[config.mk]
export PLATFORM = ihp-sg13g2
export DESIGN_NAME = irq_rr_scheduler
export DESIGN_NICKNAME = d
export VERILOG_FILES = /design/src/rtl/irq_sched_pkg.sv /design/src/rtl/irq_rr_pick.sv /design/src/rtl/irq_rr_scheduler.sv
export SDC_FILE = /design/constraint.sdc
export NUM_CORES = 1
export LEC_CHECK = 0
export BUFFER_PORTS_ARGS = -buffer_cell sg13g2_buf_1
export CAP_MARGIN = 5
export CORE_MARGIN = 35
export CORE_UTILIZATION = 50
export DETAILED_ROUTE_END_ITERATION = 10
export PLACE_DENSITY = 0.74
export SLEW_MARGIN = 5
export SYNTH_ARGS = -nofsm -noshare
export SYNTH_HDL_FRONTEND = slang
export SYNTH_SLANG_ARGS = --single-unit
export TNS_END_PERCENT = 20
[constraint.sdc]
create_clock -name PCLK -period 2.6 [get_ports PCLK]
set_input_delay 0.26 -clock PCLK [delete_from_list [all_inputs] [get_ports PCLK]]
set_output_delay 0.26 -clock PCLK [all_outputs]
set_load 0.005 [all_outputs]
[src/rtl/irq_sched_pkg.sv]
// Shared types and constants for the round-robin IRQ scheduler.
package irq_sched_pkg;

    typedef enum logic [1:0] {
        IDLE   = 2'd0,
        ASSERT = 2'd1,
        GAP    = 2'd2
    } state_e;

    localparam int CH_LINUX = 0;
    localparam int CH_LIM   = 1;
    localparam int CH_ITIM  = 2;

    function automatic int id_width(input int n);
        return (n > 1) ? $clog2(n) : 1;
    endfunction

endpackage

[src/rtl/irq_rr_pick.sv]
// Combinational round-robin picker: first set pending bit at or after start, wrapping.
module irq_rr_pick #(
    parameter int NUM_CH = 3,
    parameter int ID_W   = 2
) (
    input  logic [NUM_CH-1:0] pending,
    input  logic [ID_W-1:0]   start,
    output logic [ID_W-1:0]   winner,
    output logic              valid
);

    int idx;

    // Scan from the farthest offset down so the nearest candidate is written last.
    always_comb begin
        valid  = 1'b0;
        winner = '0;
        idx    = 0;
        for (int i = NUM_CH - 1; i >= 0; i--) begin
            idx = (int'(start) + i) % NUM_CH;
            if (pending[idx]) begin
                valid  = 1'b1;
                winner = ID_W'(idx);
            end
        end
    end

endmodule

[src/rtl/irq_rr_scheduler.sv]
// Round-robin IRQ scheduler: one channel in service at a time, ack or timeout ends service.
// Optional build macro IRQ_SCHED_RETRY_EN re-queues a timed-out channel.
module irq_rr_scheduler
    import irq_sched_pkg::*;
#(
    parameter int NUM_CH    = 3,
    parameter int TO_WIDTH  = 16,
    parameter int CNT_WIDTH = 32,
    localparam int ID_W     = id_width(NUM_CH)
) (
    input  logic                 PCLK,
    input  logic                 PRESETn,
    input  logic                 enable,
    input  logic [TO_WIDTH-1:0]  timeout_val,
    input  logic [NUM_CH-1:0]    req,
    input  logic [NUM_CH-1:0]    ack,
    output logic [NUM_CH-1:0]    irq,
    output logic                 busy,
    output logic [ID_W-1:0]      grant_id,
    output logic [NUM_CH-1:0]    pending,
    output logic                 timeout_pulse,
    output logic [CNT_WIDTH-1:0] done_cnt,
    output logic [CNT_WIDTH-1:0] to_cnt
);

    state_e                state, state_d;
    logic [ID_W-1:0]       rr_start, rr_d, grant_d, pick_id;
    logic                  pick_vld;
    logic [TO_WIDTH-1:0]   timer, timer_d;
    logic [NUM_CH-1:0]     irq_d, pending_d, clr, retry;
    logic                  busy_d, to_pulse_d;
    logic [CNT_WIDTH-1:0]  done_d, to_d;

    function automatic logic [CNT_WIDTH-1:0] sat_cnt(input logic [CNT_WIDTH-1:0] v);
        return (&v) ? v : v + 1'b1;
    endfunction

    function automatic logic [TO_WIDTH-1:0] sat_timer(input logic [TO_WIDTH-1:0] v);
        return (&v) ? v : v + 1'b1;
    endfunction

    irq_rr_pick #(.NUM_CH(NUM_CH), .ID_W(ID_W)) u_pick (
        .pending (pending),
        .start   (rr_start),
        .winner  (pick_id),
        .valid   (pick_vld)
    );

    always_comb begin
        state_d    = state;
        grant_d    = grant_id;
        rr_d       = rr_start;
        timer_d    = timer;
        irq_d      = irq;
        busy_d     = busy;
        to_pulse_d = 1'b0;
        done_d     = done_cnt;
        to_d       = to_cnt;
        clr        = '0;
        retry      = '0;
        case (state)
            IDLE: begin
                if (enable && pick_vld) begin
                    state_d      = ASSERT;
                    grant_d      = pick_id;
                    rr_d         = (pick_id == ID_W'(NUM_CH - 1)) ? '0 : pick_id + 1'b1;
                    clr[pick_id] = 1'b1;
                    timer_d      = TO_WIDTH'(1);
                    irq_d        = NUM_CH'(1) << pick_id;
                    busy_d       = 1'b1;
                end
            end
            ASSERT: begin
                // Ack outranks a coincident timeout.
                if (ack[grant_id]) begin
                    state_d = GAP;
                    irq_d   = '0;
                    done_d  = sat_cnt(done_cnt);
                end else if ((timeout_val != '0) && (timer == timeout_val)) begin
                    state_d    = GAP;
                    irq_d      = '0;
                    to_pulse_d = 1'b1;
                    to_d       = sat_cnt(to_cnt);
`ifdef IRQ_SCHED_RETRY_EN
                    retry[grant_id] = 1'b1;
`else
                    retry = '0;
`endif
                end else begin
                    timer_d = sat_timer(timer);
                end
            end
            GAP: begin
                state_d = IDLE;
                busy_d  = 1'b0;
            end
            default: begin
                state_d = IDLE;
                irq_d   = '0;
                busy_d  = 1'b0;
            end
        endcase
        // A request in the grant cycle survives the clear.
        pending_d = (pending & ~clr) | req | retry;
    end

    always_ff @(posedge PCLK or negedge PRESETn) begin
        if (!PRESETn) begin
            state         <= IDLE;
            grant_id      <= '0;
            rr_start      <= '0;
            timer         <= '0;
            irq           <= '0;
            busy          <= 1'b0;
            pending       <= '0;
            timeout_pulse <= 1'b0;
            done_cnt      <= '0;
            to_cnt        <= '0;
        end else begin
            state         <= state_d;
            grant_id      <= grant_d;
            rr_start      <= rr_d;
            timer         <= timer_d;
            irq           <= irq_d;
            busy          <= busy_d;
            pending       <= pending_d;
            timeout_pulse <= to_pulse_d;
            done_cnt      <= done_d;
            to_cnt        <= to_d;
        end
    end

endmodule

[ihp-sg13g2_excerpts/config.mk]
# Some lines of ihp-sg13g2/config.mk
# The design's config.mk overrides what is set with ?=.
export DONT_USE_CELLS += \
sg13g2_lgcp_1 \
sg13g2_sighold \
sg13g2_slgcp_1 \
sg13g2_dfrbp_2
export IO_PLACER_V ?= Metal2
export IO_PLACER_H ?= Metal3
export CORE_MARGIN ?= 17.5
export PLACE_DENSITY ?= 0.65
export MIN_ROUTING_LAYER    ?= Metal2
export MAX_ROUTING_LAYER    ?= Metal5
[ihp-sg13g2_excerpts/tech.lef]
# Some lines of ihp-sg13g2/lef/sg13g2_tech.lef
LAYER Metal1
  TYPE ROUTING ;
  DIRECTION HORIZONTAL ;
  PITCH 0.42 ;
  WIDTH 0.16 ;
END Metal1
LAYER Metal2
  TYPE ROUTING ;
  DIRECTION VERTICAL ;
  PITCH 0.48 ;
  WIDTH 0.20 ;
END Metal2
LAYER Metal3
  TYPE ROUTING ;
  DIRECTION HORIZONTAL ;
  PITCH 0.42 ;
  WIDTH 0.20 ;
END Metal3
LAYER Metal4
  TYPE ROUTING ;
  DIRECTION VERTICAL ;
  PITCH 0.48 ;
  WIDTH 0.20 ;
END Metal4
LAYER Metal5
  TYPE ROUTING ;
  DIRECTION HORIZONTAL ;
  PITCH 0.42 ;
  WIDTH 0.20 ;
END Metal5
# Some lines of ihp-sg13g2/lef/sg13g2_stdcell.lef
SITE CoreSite
  CLASS CORE ;
  SIZE 0.48 BY 3.78 ;
END CoreSite
[ihp-sg13g2_excerpts/setRC.tcl]
# Some lines of ihp-sg13g2/setRC.tcl
# Resistance in kohm and capacitance in pF, per um of wire. Final timing uses extracted values instead.
set_layer_rc -layer Metal2 -resistance 2.53519E-03 -capacitance 1.69121E-04
set_layer_rc -layer Metal3 -resistance 1.54329E-03 -capacitance 1.82832E-04
set_layer_rc -layer Metal4 -resistance 6.31424E-04 -capacitance 1.66454E-04
set_layer_rc -layer Metal5 -resistance 6.84051E-04 -capacitance 8.57431E-05
set_wire_rc -signal -resistance 2.07259E-03 -capacitance 1.73072E-04
set_wire_rc -clock -resistance 2.48603E-03 -capacitance 1.44812E-04
[ihp-sg13g2_excerpts/cells.lib]
/* An excerpt, not the whole library; the values are those that the flow read. It holds, for a
   selection of cell families, the type with the most instances after synthesis of run 1. Some cells
   of the worst setup path after synthesis of run 1 are included. Delay tables are given for some
   arcs of that path. Of an arc's conditions, only those that set its delay on the path are kept.
   Further tables are examples, with their first few index points only. Other cells, attributes and
   tables are omitted. */
/* ihp-sg13g2/lib/sg13g2_stdcell_typ_1p20V_25C.lib */
library (sg13g2_stdcell_typ_1p20V_25C) {
  delay_model : table_lookup;
  capacitive_load_unit (1,pf);
  leakage_power_unit : "1pW";
  time_unit : "1ns";
  voltage_unit : "1V";
  nom_temperature : 25;
  nom_voltage : 1.2;
  operating_conditions (sg13g2_stdcell_typ_1p20V_25C) {
    process : 1;
    temperature : 25;
    voltage : 1.2;
  }
  power_lut_template (POWER_7x7ds1) {
    variable_1 : input_transition_time;
    variable_2 : total_output_net_capacitance;
  }
  lu_table_template (TIMING_DELAY_7x7ds1) {
    variable_1 : input_net_transition;
    variable_2 : total_output_net_capacitance;
  }
  power_lut_template (passive_POWER_7x1ds1) {
    variable_1 : input_transition_time;
  }
  cell (sg13g2_and4_1) {
    area : 14.5152;
    pin (X) {
      direction : "output";
      function : "(A*B*C*D)";
      timing () {
        related_pin : "C";
        timing_sense : positive_unate;
        timing_type : combinational;
        cell_rise (TIMING_DELAY_7x7ds1) {
          index_1 ("0.0186, 0.0966, 0.174, 0.3294, 0.6408, 1.263, 2.5074");
          index_2 ("0.001, 0.0234, 0.039, 0.0648, 0.108, 0.18, 0.3");
          values ( \
            "0.135677, 0.218892, 0.264012, 0.336482, 0.456441, 0.65585, 0.988265", \
            "0.163985, 0.247489, 0.292928, 0.36531, 0.48539, 0.684994, 1.01794", \
            "0.185561, 0.270213, 0.315775, 0.388469, 0.508559, 0.708161, 1.04128", \
            "0.219531, 0.307341, 0.353256, 0.42628, 0.546785, 0.74646, 1.07889", \
            "0.270197, 0.363509, 0.410133, 0.483019, 0.603446, 0.803371, 1.13614", \
            "0.337828, 0.445484, 0.495133, 0.56716, 0.688023, 0.887675, 1.21953", \
            "0.431613, 0.562597, 0.6174, 0.694354, 0.817206, 1.01706, 1.35046" \
          );
        }
      }
    }
    pin (A) {
      direction : "input";
      capacitance : 0.00236977;
    }
    pin (B) {
      direction : "input";
      capacitance : 0.00249579;
    }
    pin (C) {
      direction : "input";
      capacitance : 0.00249119;
    }
    pin (D) {
      direction : "input";
      capacitance : 0.00249915;
    }
  }
  cell (sg13g2_dfrbpq_1) {
    area : 48.9888;
    cell_leakage_power : 510.516;
    pin (Q) {
      direction : "output";
      function : "IQ";
      timing () {
        related_pin : "CLK";
        timing_sense : non_unate;
        timing_type : rising_edge;
        cell_rise (TIMING_DELAY_7x7ds1) {
          index_1 ("0.0186, 0.0966, 0.174, 0.3294, 0.6408, 1.263, 2.5074");
          index_2 ("0.001, 0.0234, 0.039, 0.0648, 0.108, 0.18, 0.3");
          values ( \
            "0.156312, 0.221556, 0.264872, 0.336742, 0.456284, 0.655461, 0.98727", \
            "0.193883, 0.259702, 0.303134, 0.374646, 0.494267, 0.693571, 1.02603", \
            "0.219552, 0.28525, 0.328671, 0.400172, 0.519756, 0.718981, 1.05283", \
            "0.258003, 0.323679, 0.367198, 0.438686, 0.558207, 0.75734, 1.0894", \
            "0.313349, 0.378983, 0.422406, 0.494019, 0.613563, 0.812697, 1.14462", \
            "0.389671, 0.455303, 0.498808, 0.570266, 0.689911, 0.889149, 1.22102", \
            "0.492522, 0.55849, 0.601935, 0.673454, 0.793027, 0.992345, 1.32417" \
          );
        }
      }
    }
    pin (CLK) {
      direction : "input";
      capacitance : 0.00276968;
      internal_power () {
        rise_power (passive_POWER_7x1ds1) {
          index_1 ("0.0186, 0.0966, 0.174");
          values ( \
            "0.0110468, 0.0106605, 0.0106869" \
          );
        }
      }
    }
    pin (D) {
      direction : "input";
      capacitance : 0.00141962;
    }
    pin (RESET_B) {
      direction : "input";
      capacitance : 0.00508666;
    }
    ff (IQ,IQN) {
      clear : "RESET_B'";
      clocked_on : "CLK";
      next_state : "D";
    }
  }
  cell (sg13g2_nand2_1) {
    area : 7.2576;
    cell_leakage_power : 81.2456;
    pin (Y) {
      direction : "output";
      function : "!(A*B)";
    }
    pin (A) {
      direction : "input";
      capacitance : 0.00288593;
    }
    pin (B) {
      direction : "input";
      capacitance : 0.00297812;
    }
  }
  cell (sg13g2_xnor2_1) {
    area : 14.5152;
    cell_leakage_power : 194.767;
    pin (Y) {
      direction : "output";
      function : "!(A^B)";
      internal_power () {
        related_pin : "B";
        rise_power (POWER_7x7ds1) {
          index_1 ("0.0186, 0.0966");
          index_2 ("0.001, 0.0234");
          values ( \
            "0.00795466, 0.0079216", \
            "0.00761747, 0.00777512" \
          );
        }
      }
    }
    pin (A) {
      direction : "input";
      capacitance : 0.00562179;
    }
    pin (B) {
      direction : "input";
      capacitance : 0.00508831;
    }
  }
  cell (sg13g2_xor2_1) {
    area : 14.5152;
    pin (X) {
      direction : "output";
      function : "(A^B)";
      timing () {
        related_pin : "B";
        timing_sense : positive_unate;
        timing_type : combinational;
        when : "!A";
        cell_rise (TIMING_DELAY_7x7ds1) {
          index_1 ("0.0186, 0.0966, 0.174, 0.3294, 0.6408, 1.263, 2.5074");
          index_2 ("0.001, 0.0234, 0.039, 0.0648, 0.108, 0.18, 0.3");
          values ( \
            "0.0748588, 0.203347, 0.292217, 0.440351, 0.688996, 1.10486, 1.79748", \
            "0.106176, 0.236836, 0.326459, 0.474968, 0.723575, 1.1395, 1.83238", \
            "0.127468, 0.258204, 0.347816, 0.496313, 0.745252, 1.16054, 1.85355", \
            "0.158904, 0.289961, 0.379787, 0.528071, 0.776976, 1.1926, 1.8856", \
            "0.203132, 0.33678, 0.426962, 0.574869, 0.823816, 1.23898, 1.93141", \
            "0.26273, 0.40308, 0.493507, 0.641577, 0.890709, 1.30495, 1.99694", \
            "0.338786, 0.497061, 0.586137, 0.734581, 0.983348, 1.39776, 2.08997" \
          );
        }
      }
    }
    pin (A) {
      direction : "input";
      capacitance : 0.00574527;
    }
    pin (B) {
      direction : "input";
      capacitance : 0.00513561;
    }
  }
}
The excerpt's cells in the synthesized netlist of run 1
{"cell": "dfrbpq_1", "n": 93, "area_um2": 4556.0}
{"cell": "xnor2_1", "n": 40, "area_um2": 580.6}
{"cell": "nand2_1", "n": 35, "area_um2": 254.0}
{"cell": "xor2_1", "n": 30, "area_um2": 435.5}
{"cell": "and4_1", "n": 9, "area_um2": 130.6}
{"cell": "types not in the excerpt (29)", "n": 286, "area_um2": 2872.2}
{"cell": "all cells", "n": 493, "area_um2": 8828.8}

Slew, load and delay along the worst setup path after synthesis of run 1
No wires, ideal clock.
{"block": "synth_path_start", "kind": "register to register", "launch_clock_arrival_ns": 0.0000}
{"cell": "dfrbpq_1", "arc": "CLK -> Q", "edge_in_out": "rise -> rise", "input_slew_ns": 0.0000, "output_load_pF": 0.0134, "arc_delay_ns": 0.1832}
{"cell": "and4_1", "arc": "C -> X", "edge_in_out": "rise -> rise", "input_slew_ns": 0.0646, "output_load_pF": 0.0112, "arc_delay_ns": 0.1902}
{"cell": "and4_1", "arc": "C -> X", "edge_in_out": "rise -> rise", "input_slew_ns": 0.0703, "output_load_pF": 0.0027, "arc_delay_ns": 0.1606}
{"cell": "buf_2", "arc": "A -> X", "edge_in_out": "rise -> rise", "input_slew_ns": 0.0381, "output_load_pF": 0.0197, "arc_delay_ns": 0.0942}
{"cell": "and2_1", "arc": "A -> X", "edge_in_out": "rise -> rise", "input_slew_ns": 0.0519, "output_load_pF": 0.0027, "arc_delay_ns": 0.0852}
{"cell": "buf_2", "arc": "A -> X", "edge_in_out": "rise -> rise", "input_slew_ns": 0.0264, "output_load_pF": 0.0156, "arc_delay_ns": 0.0822}
{"cell": "nand4_1", "arc": "C -> Y", "edge_in_out": "rise -> fall", "input_slew_ns": 0.0436, "output_load_pF": 0.0036, "arc_delay_ns": 0.1078}
{"cell": "buf_4", "arc": "A -> X", "edge_in_out": "fall -> fall", "input_slew_ns": 0.0854, "output_load_pF": 0.0224, "arc_delay_ns": 0.1095}
{"cell": "nor4_1", "arc": "D -> Y", "edge_in_out": "fall -> rise", "input_slew_ns": 0.0340, "output_load_pF": 0.0052, "arc_delay_ns": 0.1269}
{"cell": "xor2_1", "arc": "B -> X", "edge_in_out": "rise -> rise", "input_slew_ns": 0.1503, "output_load_pF": 0.0014, "arc_delay_ns": 0.1233}
{"block": "synth_path_end", "arrival_time_ns": 1.2631, "t_required_ns": 2.4762, "setup_slack_ns": 1.2130}

==> impl_metrics.toml, run 1 <==
[status]
status = "finished, violations left"
violations = "max-fanout violations"

[yosys]
synth_cell_types = 34
ys_warn_count = 1
seq_area_frac_synth_pct = 51.6
avgSynthCellArea_um2 = 17.9
synth_cells = 493
syn-cell-area_um2 = 8830
syn_nets = 518
ys_ff_latch = 93

[detailed_routing]
dr.first_iter.drc_count = 216
vias = 3741
vias_per_cell = 6.10
drc_errors = 0
wl_per_cell_um = 29.0
ant_nets = 0
drtPass1Iterations = 4
finalWirelength_mm = 17.8

[pwr]
share_comb_of_total_power_pct = 12.7
intPower_uw = 2730
power.leakage_uw = 0.493
p_sw_share_pct = 20.2
p_seq_share_pct = 63.3
powerDensity_nw_per_um2 = 346
peakVddDrop_mv = 4.37
clock_power_share_pct = 24.0
switchingPower_uw = 689

[cts]
hold_buffers = 0
cts_max_level = 4
cts_resized = 0
clk-insertion-delay-late_ns = 0.33
clk_path_buf_depth = 2
numCtsBuffers = 17
post_cts.repair.setup_buffers = 0
clkTransAtPathRegs_ns = 0.04
cts_tree = "built"
cts_root_buffer = "buf_4"
clock_sinks = 93

[sta]
tightest_slew_ns = 0.520
skew_ns = 0.00745
fin_crit_ns = 1.88
setup_ws_ns = 0.716
setup_violations = 0
setup-tns-final_ns = 0
drv_fanout = 1
maxSlewViolCount = 0
relSlewSlack_pct = 79.3
rsz0062_at_grt = "no"
finalHoldViolations = 0
fin_crit_sh_pct = 72.5
fmax_ghz = 0.531

[setup_path]
r2r_slack_ns = 0.72
cp_max_fo = 8
cp.arrival_ns = 2.09
path_class = "register to register"
crit_path_start_kind = "register"
crit_required_ns = 2.81
endpoint_kind = "register"

[die]
taps = 0
ios = 99
start_util_pct = 51.9
die_h_um = 203
core_um2 = 17000
die_area_um2 = 41200
die_w_um = 203
fp-row-count = 34

[global_route]
grt_first_pass_wirelength_mm = 27.3
grt_overflow = 0
track_usage_pct = 5.72
grt_pass1_vias = 3898
grt_max_degree = 17
grt_antenna_before_repair = 0

[cells_and_area]
fin_nets = 637
drive_gt1_share_pct = 5.06
area_growth_pct = 11.9
diodes = 0
fin_area_um2 = 9880

[placed_design]
io_buffers = 98
placed_area_um2 = 9470
place_ws_ns = 0.647
hpwl_mm = 14.5
gp_congestion = 0.533

[min_path]
hold_path_class = "input port to register"

[run]
timing.max_cap.violations = 0
## registers in the layout (all words and copies together), names as in the netlist
register	flops
timeout_pulse	1
rr_start	2
irq	3
grant_id	1
busy	1
timer	16
done_cnt	32
to_cnt	32
pending	3
state	2
## cell usage after synthesis, drive strengths merged
cell / n / area (um^2)
a22oi: 1 / 10.8
nand4: 22 / 240
and2: 19 / 172
or2: 6 / 56.2
dfrbpq: 93 / 4560
nor4: 17 / 229
a21o: 17 / 216
nand3: 19 / 172
inv: 33 / 180
xor2: 30 / 435
nor2: 29 / 210
mux2: 12 / 218
or4: 2 / 29.0
nand2: 35 / 254
nor2b: 5 / 49.0
a21oi: 15 / 147
nand3b: 3 / 38.1
nand2b: 10 / 96.2
and4: 9 / 131
buf: 24 / 261
xnor2: 40 / 581
o21ai: 15 / 136
a221oi: 2 / 29.0
and3: 12 / 152
nor3: 23 / 230
## worst max-delay path, cell delays in order (launching register included)
cell and delay (ns):
dfrbpq_1 0.25, xnor2_1 0.13, nand4_1 0.20, nor4_2 0.21, nand3_1 0.32, buf_1 0.20
buf_1 0.16, nor3_1 0.15, xor2_1 0.13
## worst paths after layout
kind / end / from / depth (start not counted)
worst max-delay path: to_cnt[7] / timer[5] / 8
worst min-delay path: pending[0] / req[0] / 2
worst max register to register: to_cnt[7] / timer[5] / 8
worst min register to register: done_cnt[16] / done_cnt[16] / 1
max in group asynchronous: busy / PRESETn / 4
min in group asynchronous: done_cnt[20] / PRESETn / 1
## routing by layer
layer,GRT usage (%),routed length [um],vias up
Metal1,-,-,1998
Metal2,14.0,9600,1685
Metal3,9.34,7950,58
Metal4,0,199,0
Metal5,0,0,-
## metrics by stage
stage | util (%) | total power [uW] | cells | hold WS (ns)
after floorplan | - | 2500 | 493 | 0.272
after global placement | 55.6 | 2600 | 593 | 0.275
after detailed placement | 55.6 | 2630 | 593 | 0.278
after CTS | 58.0 | 3450 | 613 | 0.0688
after global routing | 58.0 | 3560 | 613 | 0.0558
final | 58.0 | 3410 | 613 | 0.0857
## cell usage in the layout (no fill, tap or decap), drive strengths merged
cell    synthesis  final
a21o           17     17
a21oi          15     15
a221oi          2      2
a22oi           1      1
and2           19     19
and3           12     12
and4            9      9
buf            24    141
dfrbpq         93     93
inv            33     36
mux2           12     12
nand2          35     35
nand2b         10     10
nand3          19     19
nand3b          3      3
nand4          22     22
nor2           29     29
nor2b           5      5
nor3           23     23
nor4           17     17
o21ai          15     15
or2             6      6
or4             2      2
xnor2          40     40
xor2           30     30
## logic make-up (layout without fill, tap and decap cells)
group                  after synthesis  after routing  share of synthesized area, %
flip-flops                          93             93                          51.6
buffers and inverters               57            177                          4.99
AND/OR/NAND/NOR                    211            211                          23.3
XOR/XNOR                            70             70                          11.5
multiplexers                        12             12                          2.47
AO/OA/AOI/OAI                       50             50                          6.10
## power groups by stage
| stage | Sequential (uW) | Clock [uW] | Combinational [uW] |
|---|---|---|---|
| global route | 2180 | 893 | 488 |
| detailed placement | 2190 | 0 | 443 |
| floorplan | 2160 | 0 | 340 |
| global placement | 2180 | 0 | 423 |
| finish | 2160 | 818 | 434 |
| CTS | 2160 | 839 | 445 |
## layout make-up
class,count,area (um^2)
clock buffers,17,392
clock inverters,3,16.3
fillers,918,7150
inverters,33,180
multi-input cells,343,3830
flip-flops and latches,93,4560
repair buffers,124,904
Note: power is estimated with default switching activity, not from simulation.
==> run 2, diff against run 1 <==
--- a/config.mk
+++ b/config.mk
@@ -10,7 +10,7 @@
 export CORE_MARGIN = 35
 export CORE_UTILIZATION = 50
 export DETAILED_ROUTE_END_ITERATION = 10
-export PLACE_DENSITY = 0.74
+export PLACE_DENSITY = 0.77
 export SLEW_MARGIN = 5
 export SYNTH_ARGS = -nofsm -noshare
 export SYNTH_HDL_FRONTEND = slang
==> constraint.sdc (replaced) <==
create_clock -name PCLK -period 1.6 [get_ports PCLK]
set_input_delay 0.16 -clock PCLK [delete_from_list [all_inputs] [get_ports PCLK]]
set_output_delay 0.16 -clock PCLK [all_outputs]
set_load 0.005 [all_outputs]
==> run 2 against run 1 <==
Non-clock buffer count increased by 38. Clock skew about the same. Count of clock-buffer cells in the layout unchanged. Critical endpoint is now done_cnt[24]. The flow still finishes with violations (max-fanout violations). Routed wire length increased by 4.2%. Highest routed layer unchanged. Setup slack got worse by 0.65 ns. Via count increased by 5.7%. Clock power increased by 63%.
==> impl_metrics.toml, run 2 (synthesis results as in run 1) <==
[status]
status = "finished, violations left"
violations = "max-fanout violations"

[cells_and_area]
fin_area_um2 = 10300
mostFrequentLayoutCell = "buf_1"
fillers = 882
final_cell_mix = "147 x buf_1, 86 x dfrbpq_1, 40 x xnor2_1, 36 x inv_1, 35 x nand2_1"
layout.cells.non_filler = 651
final-seq-area_um2 = 4570
diodes = 0
area_growth_pct = 16.6
fin_nets = 675
multi_input_area_um2 = 3910
reg_top3 = "done_cnt (32), to_cnt (32), timer (16)"
drive_gt1_share_pct = 8.76

[cts]
cts_max_level = 4
clk-insertion-delay-late_ns = 0.34
cts_tree = "built"
numCtsBuffers = 17
clkTransAtPathRegs_ns = 0.04
clk_path_buf_depth = 2
clock_sinks = 93
cts_root_buffer = "buf_4"

[detailed_routing]
vias_per_cell = 6.07
drc_errors = 0
drtPass1Iterations = 4
ant_nets = 0
vias = 3954
dr.first_iter.drc_count = 147
finalWirelength_mm = 18.5
wl_per_cell_um = 28.4

[min_path]
hold_path_class = "input port to asynchronous set/reset pin"

[sta]
maxSlewViolCount = 0
rsz0062_at_grt = "yes"
tightest_slew_ns = 0.263
setup_violations = 0
relSlewSlack_pct = 89.5
skew_ns = 0.00728
fin_crit_sh_pct = 95.9
fmax_ghz = 0.652
fin_crit_ns = 1.53
finalHoldViolations = 0
drv_fanout = 1

[global_route]
track_usage_pct = 5.97
grt_first_pass_wirelength_mm = 28.6
grt_overflow = 0
grt_pass1_vias = 4200
grt_antenna_before_repair = 0
grt_max_degree = 17

[die]
start_util_pct = 51.9
ios = 99
core_um2 = 17000
taps = 0
fp-row-count = 34
die_h_um = 203
die_area_um2 = 41200
die_w_um = 203

[placed_design]
hpwl_mm = 14.9
placed_area_um2 = 9690
placed_cells = 622
io_buffers = 98
gp_congestion = 0.541

[setup_path]
reg2reg_depth = 6
crit_path_start_kind = "register"
cp_max_fo = 5
slowest_stage = "or4_1"
crit_required_ns = 1.81
worst-path-stages = 6
timing.critical_path.buf_inv = 0
cpLargestDelayFamily = "simple AND/OR/NAND/NOR gates"
max_stage_delay_ns = 0.29
crit_chain = "and3_1, nand4_1, or2_1, or4_1, nor2_1, xor2_1"
endpoint_kind = "register"
path_class = "register to register"
cp.arrival_ns = 1.74

[pwr]
peakVddDrop_mv = 8.28
powerDensity_nw_per_um2 = 547
power.leakage_uw = 0.472

[run]
timing.max_cap.violations = 0
## run 2: routing by layer
layer / vias to the layer above / wire (um) / global-route usage [%]
Metal1: 2066 / - / -
Metal2: 1836 / 10300 / 14.9
Metal3: 52 / 8030 / 9.52
Metal4: 0 / 186 / 0
Metal5: - / 0 / 0
## run 2: worst paths after layout
kind,startpoint,slack (ns),end
max in group asynchronous,PRESETn,0.90,to_cnt[29]
max reg2reg,done_cnt[14],0.07,done_cnt[24]
min in group PCLK,timeout_val[5],0.21,timeout_pulse
min reg2reg,to_cnt[3],0.29,to_cnt[3]
min,PRESETn,0.14,done_cnt[18]
max,done_cnt[14],0.07,done_cnt[24]
## run 2: layout make-up
class                           count  area share (%)
Sequential cell                    93            44.4
Timing Repair Buffer              162            11.9
Inverter                           33            1.74
Clock inverter                      3           0.159
Clock buffer                       17            3.81
Multi-Input combinational cell    343            38.0
## run 2: report_power, final
group / total (uW) / internal [uW] / switching [uW]
sequential: 3510 / 3380 / 128
clock: 1330 / 760 / 568
combinational: 796 / 338 / 458
## run 2: stage by stage
stage	hold slack [ns]	power (uW)	setup slack, ns	TNS (ns)	util, %
finish	0.142	5630	0.0655	0	60.5
global placement	0.274	4280	0.0683	0	56.9
global route	0.138	5870	-0.0486	-0.210	60.5
detailed placement	0.278	4320	0.0159	0	56.9
CTS	0.144	5650	0.0280	0	59.6
floorplan	0.253	4060	0.213	0	-
## run 2: timing repair
action,4_1_cts,5_1_grt
hold buffers,3,0
gates resized for setup,0,22
setup endpoints to repair,0,47
hold endpoints to repair,3,0
setup buffers,0,6
